$ cat src/rtl/linear_interpolator.sv
// Linear interpolating upsampler: emits 2^ABITS evenly spaced samples between
// successive input samples, one per downstream tick.
module linear_interpolator #(
  parameter int NBITS = 32,
  parameter int ABITS = 8
) (
  input  logic             clk,
  input  logic             rst_n,
  input  logic [NBITS-1:0] in_data,
  input  logic             in_valid,
  output logic             in_ready,
  input  logic             tick,
  output logic [NBITS-1:0] out_data,
  output logic             out_valid,
  output logic             underrun
);

  localparam int ACCW = NBITS + ABITS + 1;
  localparam int SW   = NBITS + 1;
  localparam logic [ABITS-1:0] PHASE_ZERO = {ABITS{1'b0}};
  localparam logic [ABITS-1:0] PHASE_ONE  = ABITS'(1);
  localparam logic [ABITS-1:0] PHASE_LAST = {ABITS{1'b1}};

  typedef enum logic [1:0] {
    ST_EMPTY = 2'd0,
    ST_WAIT  = 2'd1,
    ST_RUN   = 2'd2
  } state_e;

  state_e           state_q, state_d;
  logic [NBITS-1:0] next_q, next_d;
  logic             next_full_q, next_full_d;
  logic [ACCW-1:0]  acc_q, acc_d;
  logic [SW-1:0]    step_q, step_d;
  logic [NBITS-1:0] anchor_q, anchor_d;
  logic [NBITS-1:0] target_q, target_d;
  logic [ABITS-1:0] phase_q, phase_d;
  logic [NBITS-1:0] out_data_q, out_data_d;
  logic             out_valid_q, out_valid_d;
  logic             underrun_q, underrun_d;
  logic             accept_s;
  logic             consume_s;

  // A sample on the fixed-point grid: value with ABITS zero fraction bits.
  function automatic logic [ACCW-1:0] scale_up(input logic [NBITS-1:0] v);
    return {1'b0, v, {ABITS{1'b0}}};
  endfunction

  // Signed per-tick increment; the extra bit keeps full-scale swings exact.
  function automatic logic [SW-1:0] seg_step(input logic [NBITS-1:0] tgt,
                                             input logic [NBITS-1:0] anc);
    return {1'b0, tgt} - {1'b0, anc};
  endfunction

  function automatic logic [ACCW-1:0] sext_step(input logic [SW-1:0] s);
    return {{ABITS{s[SW-1]}}, s};
  endfunction

  assign in_ready  = !next_full_q;
  assign accept_s  = in_valid && !next_full_q;
  assign out_data  = out_data_q;
  assign out_valid = out_valid_q;
  assign underrun  = underrun_q;

  // Next-state, segment loading and output generation.
  always_comb begin
    state_d     = state_q;
    next_d      = next_q;
    next_full_d = next_full_q;
    acc_d       = acc_q;
    step_d      = step_q;
    anchor_d    = anchor_q;
    target_d    = target_q;
    phase_d     = phase_q;
    out_data_d  = out_data_q;
    out_valid_d = 1'b0;
    underrun_d  = 1'b0;
    consume_s   = 1'b0;

    case (state_q)
      ST_EMPTY: begin
        if (next_full_q) begin
          anchor_d  = next_q;
          acc_d     = scale_up(next_q);
          consume_s = 1'b1;
          state_d   = ST_WAIT;
        end else begin
          state_d = ST_EMPTY;
        end
      end

      ST_WAIT: begin
        if (tick) begin
          out_data_d  = anchor_q;
          out_valid_d = 1'b1;
        end else begin
          out_valid_d = 1'b0;
        end
        if (next_full_q) begin
          step_d    = seg_step(next_q, anchor_q);
          target_d  = next_q;
          consume_s = 1'b1;
          state_d   = ST_RUN;
          if (tick) begin
            acc_d   = acc_q + sext_step(seg_step(next_q, anchor_q));
            phase_d = PHASE_ONE;
          end else begin
            phase_d = PHASE_ZERO;
          end
        end else if (tick) begin
          underrun_d = 1'b1;
        end else begin
          underrun_d = 1'b0;
        end
      end

      ST_RUN: begin
        if (tick) begin
          out_data_d  = acc_q[NBITS+ABITS-1:ABITS];
          out_valid_d = 1'b1;
          acc_d       = acc_q + sext_step(step_q);
          phase_d     = phase_q + PHASE_ONE;
          // Snap to the exact target at segment end; chain the next one if ready.
          if (phase_q == PHASE_LAST) begin
            anchor_d = target_q;
            acc_d    = scale_up(target_q);
            phase_d  = PHASE_ZERO;
            if (next_full_q) begin
              step_d    = seg_step(next_q, target_q);
              target_d  = next_q;
              consume_s = 1'b1;
            end else begin
              state_d = ST_WAIT;
            end
          end else begin
            state_d = ST_RUN;
          end
        end else begin
          state_d = ST_RUN;
        end
      end

      default: begin
        state_d = ST_EMPTY;
      end
    endcase

    // Consumption only happens when full and acceptance only when empty.
    if (consume_s) begin
      next_full_d = 1'b0;
    end else if (accept_s) begin
      next_full_d = 1'b1;
      next_d      = in_data;
    end else begin
      next_full_d = next_full_q;
    end
  end

  // State and datapath registers.
  always_ff @(posedge clk or negedge rst_n) begin
    if (!rst_n) begin
      state_q     <= ST_EMPTY;
      next_q      <= {NBITS{1'b0}};
      next_full_q <= 1'b0;
      acc_q       <= {ACCW{1'b0}};
      step_q      <= {SW{1'b0}};
      anchor_q    <= {NBITS{1'b0}};
      target_q    <= {NBITS{1'b0}};
      phase_q     <= PHASE_ZERO;
      out_data_q  <= {NBITS{1'b0}};
      out_valid_q <= 1'b0;
      underrun_q  <= 1'b0;
    end else begin
      state_q     <= state_d;
      next_q      <= next_d;
      next_full_q <= next_full_d;
      acc_q       <= acc_d;
      step_q      <= step_d;
      anchor_q    <= anchor_d;
      target_q    <= target_d;
      phase_q     <= phase_d;
      out_data_q  <= out_data_d;
      out_valid_q <= out_valid_d;
      underrun_q  <= underrun_d;
    end
  end

endmodule

$ cat config.mk
export PLATFORM = asap7
export DESIGN_NAME = linear_interpolator
export DESIGN_NICKNAME = d
export VERILOG_FILES = /design/src/rtl/linear_interpolator.sv
export SDC_FILE = /design/constraint.sdc
export NUM_CORES = 1
export LEC_CHECK = 0
export CAP_MARGIN = 10
export CORE_MARGIN = 1.5
export CORE_UTILIZATION = 30
export CORNER = WC
export DETAILED_ROUTE_END_ITERATION = 6
export DONT_BUFFER_PORTS = 1
export GPL_TIMING_DRIVEN = 0
export PLACE_DENSITY = 0.55
export SETUP_SLACK_MARGIN = 5.0
export SLEW_MARGIN = 20
export SYNTH_ARGS = -nofsm -noshare
export SYNTH_HDL_FRONTEND = slang
export SYNTH_SLANG_ARGS = --single-unit
$ cat constraint.sdc
# times in ps, capacitances in fF
create_clock -name clk -period 2010 [get_ports clk]
set_input_delay 402 -clock clk [delete_from_list [all_inputs] [get_ports clk]]
set_output_delay 402 -clock clk [all_outputs]
set_load 10 [all_outputs]
==> impl_metrics.tcl, run 1 <==
set metrics [dict create \
    drive_gt1_share_pct 39.8 \
    clk_latency_ps 129 \
    numPortBuffers 0 \
    cp_max_fo 4 \
    synthMostInstantiatedCell "AO21x1" \
    ys.flop_type "DFFASRHQNx1" \
    routed-wl-m3_um 5340 \
    status "complete, no violations" \
    m2_length_um 4190 \
    ios 71 \
    finalSetupViolCount 0 \
    netlist_top_cells_area "DFFASRHQNx1, XNOR2x2, AO21x1" \
    fin_util_pct 32.7 \
    synth_seq_area_share_pct 25.3 \
    hold_violations 0 \
    cts_sinks 214 \
    place_hpwl_um 8550 \
    worstSetupPathType "reg2reg" \
    cp-end-kind "register" \
    grt_util_all_layers_pct 9.93 \
    area_growth_pct 7.95 \
    detail-route-antenna-nets 0 \
    htreeDepth 1 \
    nets 2809 \
    die_area_um2 1270 \
    rows 120 \
    wl_m4_um 1230 \
    num_vias 26400 \
    synth_top_area_cell "DFFASRHQNx1" \
    initial_core_util_pct 30.3 \
    antenna_cells 0 \
    synth.top_cell.area_share_pct 25.3 \
    grt_pass1_vias 21900 \
    cts-resized-gates 0 \
    period_minus_slack_ps 1198 \
    fin_crit_sh_pct 59.6 \
    grt_pass1_wl_um 15100 \
    grt_start_max_net_pins 114 \
    final.setup.tns_ps 0 \
    async_flop_share_pct 100 \
    fillers 5307 \
    cts_max_path_buffers 3 \
    critPathLaunchType "register" \
    core_um2 1060 \
    ctsHoldBuffers 0 \
    die_y_um 35.7 \
    root_buffer "BUFx8" \
    skew_ps 14.8 \
    wirelength_um 11000 \
    maxSlewHeadroom_pct 17.0 \
    synthCells 2530 \
    dieWidth_um 35.7 \
    ff_latch_area_um2 81.1 \
    synth_commonest_cells "AO21x1, NAND2x1, DFFASRHQNx1" \
    drv_slew 0 \
    cp.arrival_ps 1282 \
    wl_per_cell_um 3.58 \
    drc_errors 0 \
    gp_congestion 0.633 \
    cts_setup_buffers 0 \
    yosysUniqueCellTypes 52 \
    cap_viol_max_count 0 \
    avgSynthCellArea_um2 0.127 \
    cts_tree "built" \
    fmax_ghz 0.835 \
    drtPass1Iterations 4 \
    synth-seq-cells 214 \
    multi_input_area_um2 219 \
    cts_made_buffers 17 \
    clkTransAtPathRegs_ps 22 \
    rsz0062_at_grt "false" \
    grt.overflow.total 0 \
    crit_required_ps 2095 \
    max_slew.worst_pin.slew_ps 266 \
    hold_class "reg2reg" \
    vias_per_cell 8.59 \
    drtIter0Drc 632 \
    yosysWarnings 1 \
    synth_area_um2 321 \
]
==> sequential cells by signal (all words and copies together), names as in the netlist <==
signal	flops
anchor_q	32
acc_q	40
next_q	32
phase_q	8
target_q	32
underrun	1
out_valid	1
step_q	33
next_full_q	1
out_data	32
state_q	2
==> placed cells by master, fill, tap and decap left out, drive strengths merged, types with 14 or more instances in the layout <==
cell type  instances
OAI21             54
AO32              15
NAND2            222
OA21             157
AOI211            14
AND2             141
MAJ               76
AO22              27
AO221             27
AND3             131
AO21             256
INV              189
OR3               58
DFFASRHQN        214
XOR2              86
OA211            139
XNOR2            178
OR4               27
BUF              197
AOI21             84
TIEHI            214
NOR2              45
OR2               86
AND4              39
==> worst paths after layout <==
kind / startpoint / end / slack [ps] / depth (start not counted)
setup reg to reg: anchor_q[0]$_DFFE_PN0P_ / acc_q[32]$_DFFE_PN0P_ / 812 / 20
max in group asynchronous: rst_n / out_data[26]$_DFFE_PN0P_ / 1568 / 2
hold / removal: step_q[16]$_DFFE_PN0P_ / step_q[16]$_DFFE_PN0P_ / 97 / 1
setup / recovery: anchor_q[0]$_DFFE_PN0P_ / acc_q[32]$_DFFE_PN0P_ / 812 / 20
min in group asynchronous: rst_n / out_data[10]$_DFFE_PN0P_ / 242 / 0
hold reg to reg: step_q[16]$_DFFE_PN0P_ / step_q[16]$_DFFE_PN0P_ / 97 / 1
==> kinds of logic (layout without fill, tap and decap cells) <==
logic type                 Yosys count  count (layout)  share of synthesized area (%)
AOI/OAI and AO/OA                  835             835                           29.2
xor gates and xnor gates           264             264                           13.2
adders and majority gates           83              83                           3.55
buffers and inverters              354             386                           6.60
DFF                                214             214                           25.3
other                                1             214                         0.0136
and+or+nand+nor                    779             779                           22.1
==> worst max-delay path, stage by stage (launching register included) <==
cell and delay, ps:
DFFASRHQNx1 111, INVx2 37, AND2x2 41, FAx1 155, FAx1 68, INVx1 34, FAx1 55, INVx1 35
FAx1 49, INVx1 29, MAJx2 50, MAJx2 46, AO32x1 65, AO211x2 54, AO21x1 42, AO221x1 55
AO221x1 64, AO221x2 62, XNOR2x1 36, OA21x2 42, OAI22x1 20
==> through the flow <==
stage	hold WS, ps	instances	worst slack, ps	instance area (µm²)
2_1_floorplan	91.9	2743	972	330
3_3_place_gp	95.9	3044	831	339
3_5_place_dp	97.2	3048	831	340
4_1_cts	97.0	3076	820	346
5_1_grt	99.2	3076	784	346
6_report	97.2	3076	812	346
==> area by class of cell <==
cell class,instances,share of cell area (%)
clock inverters,4,0.0926
tie cells,214,2.70
plain buffers,169,3.75
clock buffers,24,1.73
multi-input cells,1961,63.1
well taps,301,2.53
inverters,185,2.37
repair buffers,4,0.320
flip-flops and latches,214,23.4
==> metal layers <==
metal | vias up | track usage [%] | part of all wire [%]
M5 | 2 | 1.59 | 2.4
M7 | - | 0 | 0
M1 | 9106 | - | -
M3 | 1651 | 20.3 | 48
M2 | 15500 | 23.3 | 38
M4 | 156 | 3.04 | 11
M6 | 0 | 0 | 0.0091
Power of run 1 is left out: the tool's default activity adds up to more than one toggle a clock period on the data nets, which glitch-free logic cannot reach.
==> inputs of run 2 (changes only) <==
--- a/config.mk
+++ b/config.mk
@@ -5,6 +5,7 @@
 export SDC_FILE = /design/constraint.sdc
 export NUM_CORES = 1
 export LEC_CHECK = 0
+export ABC_AREA = 1
 export CAP_MARGIN = 10
 export CORE_MARGIN = 1.5
 export CORE_UTILIZATION = 30
==> constraint.sdc (replaced) <==
# times in ps, capacitances in fF
create_clock -name clk -period 1170 [get_ports clk]
set_input_delay 234 -clock clk [delete_from_list [all_inputs] [get_ports clk]]
set_output_delay 234 -clock clk [all_outputs]
set_load 10 [all_outputs]
==> run 2 against run 1 <==
  * Fmax rose by 11%
  * Clock skew down 0.81 ps
  * Critical path type unchanged
  * Setup slack worse by 720 ps
  * Cell count is 14% higher
  * Utilization down 0.18 points
  * First-iteration DRC count fell by 26%
  * Critical path depth is the same
==> impl_metrics.tcl, run 2 <==
set metrics [dict create \
    status "complete, no violations" \
    skew_ps 14.0 \
    ios 71 \
    synth_comb_area_leader "compound AO/OA/AOI/OAI gates" \
    cp_top_family "adder cells" \
    cp_max_fo 6 \
    die_area_um2 1350 \
    holdWs_ps 76.7 \
    cts_max_path_buffers 3 \
    max_slew.worst_pin.slew_ps 224 \
    cts_sinks 214 \
    avgSynthCellArea_um2 0.116 \
    fmax_ghz 0.924 \
    ys.flop_type "DFFASRHQNx1" \
    period_minus_slack_ps 1082 \
    dieWidth_um 36.8 \
    clkTransAtPathRegs_ps 24 \
    synth.top_cell.area_share_pct 23.7 \
    grt_util_all_layers_pct 9.42 \
    drc_errors 0 \
    die_y_um 36.8 \
    numPortBuffers 0 \
    hold_violations 0 \
    num_vias 27200 \
    detail-route-antenna-nets 0 \
    async_flop_share_pct 100 \
    grt_pass1_vias 23200 \
    cts_tree "built" \
    synthAdderAreaFrac_pct 0.954 \
    nets 3239 \
    final.setup.tns_ps 0 \
    cap_viol_max_count 0 \
    slowest_stage "FAx1" \
    synthXorXnorAreaFrac_pct 8.81 \
    drv_slew 0 \
    drive_gt1_share_pct 20.6 \
    rsz0062_at_grt "false" \
    htreeDepth 1 \
    routed-wl-m3_um 5280 \
    wl_per_cell_um 3.09 \
    drtPass1Iterations 6 \
    cpMostUsedCell "FAx1" \
    synth_compound_area_share_pct 32.0 \
    maxSlewHeadroom_pct 30.0 \
    wl_m4_um 1070 \
    largest_reg_flops 40 \
    core_um2 1130 \
    final_cell_mix "INVx1, NOR2x1, AO21x1" \
    cp.arrival_ps 1171 \
    drtIter0Drc 467 \
    final_common_cell "INVx1" \
    worst-path-buf-inv 4 \
    hold_class "in2async" \
    fin_util_pct 32.6 \
    rr_startpoint "next_q[0]$_DFFE_PN0P_" \
    grt_pass1_wl_um 15300 \
    reg2reg_depth 20 \
    antenna_cells 0 \
    worstSetupPathType "reg2reg" \
    yosys.area_share.simple_pct 26.1 \
    largestRegisters "acc_q x40, step_q x33" \
    critPathMaxStageDelay_ps 140 \
    fin_crit_sh_pct 92.5 \
    yosysWarnings 1 \
    root_buffer "BUFx8" \
    synth_top_area_cell "DFFASRHQNx1" \
    m2_length_um 4290 \
    rows 124 \
    area_growth_pct 7.46 \
    synth_area_um2 342 \
    vias_per_cell 7.73 \
    ff2ff_setup_slack_ps 88 \
    grt_start_max_net_pins 215 \
    wirelength_um 10900 \
    synth_commonest_cells "INVx1, NOR2x1, AO21x1" \
    synth_seq_area_share_pct 23.7 \
    synth-seq-cells 214 \
    yosysUniqueCellTypes 38 \
    place_hpwl_um 9230 \
    crit_required_ps 1259 \
    largest-register "acc_q" \
    clk_latency_ps 127 \
    synthMostInstantiatedCell "INVx1" \
    cts_made_buffers 15 \
    grt.overflow.total 0 \
    initial_core_util_pct 30.3 \
    finalSetupViolCount 0 \
    cp-end-kind "register" \
    critPathLaunchType "register" \
    gp_congestion 0.639 \
    timing.rr.end "acc_q[26]$_DFFE_PN0P_" \
    netlist_top_cells_area "DFFASRHQNx1, NOR2x1, AO21x1" \
    path_cells "INVx2 > NOR2x1 > FAx1 > FAx1 > INVx1 > FAx1 > INVx1 > FAx1 > MAJx2 > OAI21x1 > AOI21x1 > INVx1 > AOI21x1 > OAI21x1 > NAND2x1 > NAND2x1 > AO21x1 > AND2x2 > OR3x1 > AOI21x1" \
    synthCells 2961 \
]
[run 2: changes by cell type in the layout (fill, tap and decap cells not counted), moves of 85 or more]
cell	delta
AO21x1	+107
AOI21x1	+182
INVx1	+213
NOR2x1	+339
OA211x2	-85
OA21x2	-103
OAI21x1	+161
XNOR2x2	-102
[run 2: routing by layer]
layer	vias to the layer above	GRT usage (%)	part of all wire, %
M1	9887	-	-
M2	15600	22.9	40
M3	1522	19.4	49
M4	131	1.97	9.9
M5	5	1.24	1.8
M6	6	0	0.0092
M7	-	0.0450	0.055
[run 2: per-stage QoR]
stage | setup slack [ps] | instance area (µm²) | instances
final | 87.9 | 368 | 3516
after global routing | 29.1 | 368 | 3516
after CTS | 48.6 | 367 | 3513
after detailed placement | 60.6 | 361 | 3487
after global placement | 61.6 | 361 | 3485
after floorplan | 211 | 352 | 3174
[run 2: cell families after synthesis]
family | count (synthesis)
buffers and inverters | 545
adders and majority gates | 21
AOI/OAI and AO/OA | 1018
DFF | 214
xor gates and xnor gates | 188
other | 1
and+or+nand+nor | 974
[run 2: layout make-up]
cell class / count / area [µm²]
inverter: 403 / 17.8
tap: 311 / 9.07
clock buffer: 20 / 5.28
fill: 5685 / 762
tie: 214 / 9.36
timing repair buffer: 5 / 1.21
clock inverter: 6 / 0.656
multi-input combinational: 2201 / 232
buffer: 142 / 10.9
sequential: 214 / 81.1
[run 2: what timing repair did]
| item | 4_1_cts | 5_1_grt |
|---|---|---|
| gates resized for setup | 0 | 0 |
| setup buffers | 0 | 1 |
| hold buffers | 0 | 0 |
| setup endpoints to repair | 0 | 1 |
[run 2: worst register-to-register path: stages, from the launching register on]
cell         delay (ps)
DFFASRHQNx1         118
INVx2                46
NOR2x1               40
FAx1                140
FAx1                 63
INVx1                33
FAx1                 64
INVx1                38
FAx1                 55
MAJx2                51
OAI21x1              26
AOI21x1              42
INVx1                38
AOI21x1              35
OAI21x1              31
NAND2x1              37
NAND2x1              36
AO21x1               51
AND2x2               36
OR3x1                46
AOI21x1              19
[run 2: worst max path at each step]
| stage | from | endpoint | cells after the start |
|---|---|---|---|
| floorplan | next_q[0]$_DFFE_PN0P_ | acc_q[26]$_DFFE_PN0P_ | 20 |
| global placement | next_q[0]$_DFFE_PN0P_ | acc_q[26]$_DFFE_PN0P_ | 20 |
| detailed placement | next_q[0]$_DFFE_PN0P_ | acc_q[26]$_DFFE_PN0P_ | 20 |
| CTS | next_q[0]$_DFFE_PN0P_ | acc_q[26]$_DFFE_PN0P_ | 20 |
| global route | next_q[0]$_DFFE_PN0P_ | acc_q[26]$_DFFE_PN0P_ | 20 |
| finish | next_q[0]$_DFFE_PN0P_ | acc_q[26]$_DFFE_PN0P_ | 20 |
Power of run 2 is left out for the same reason.
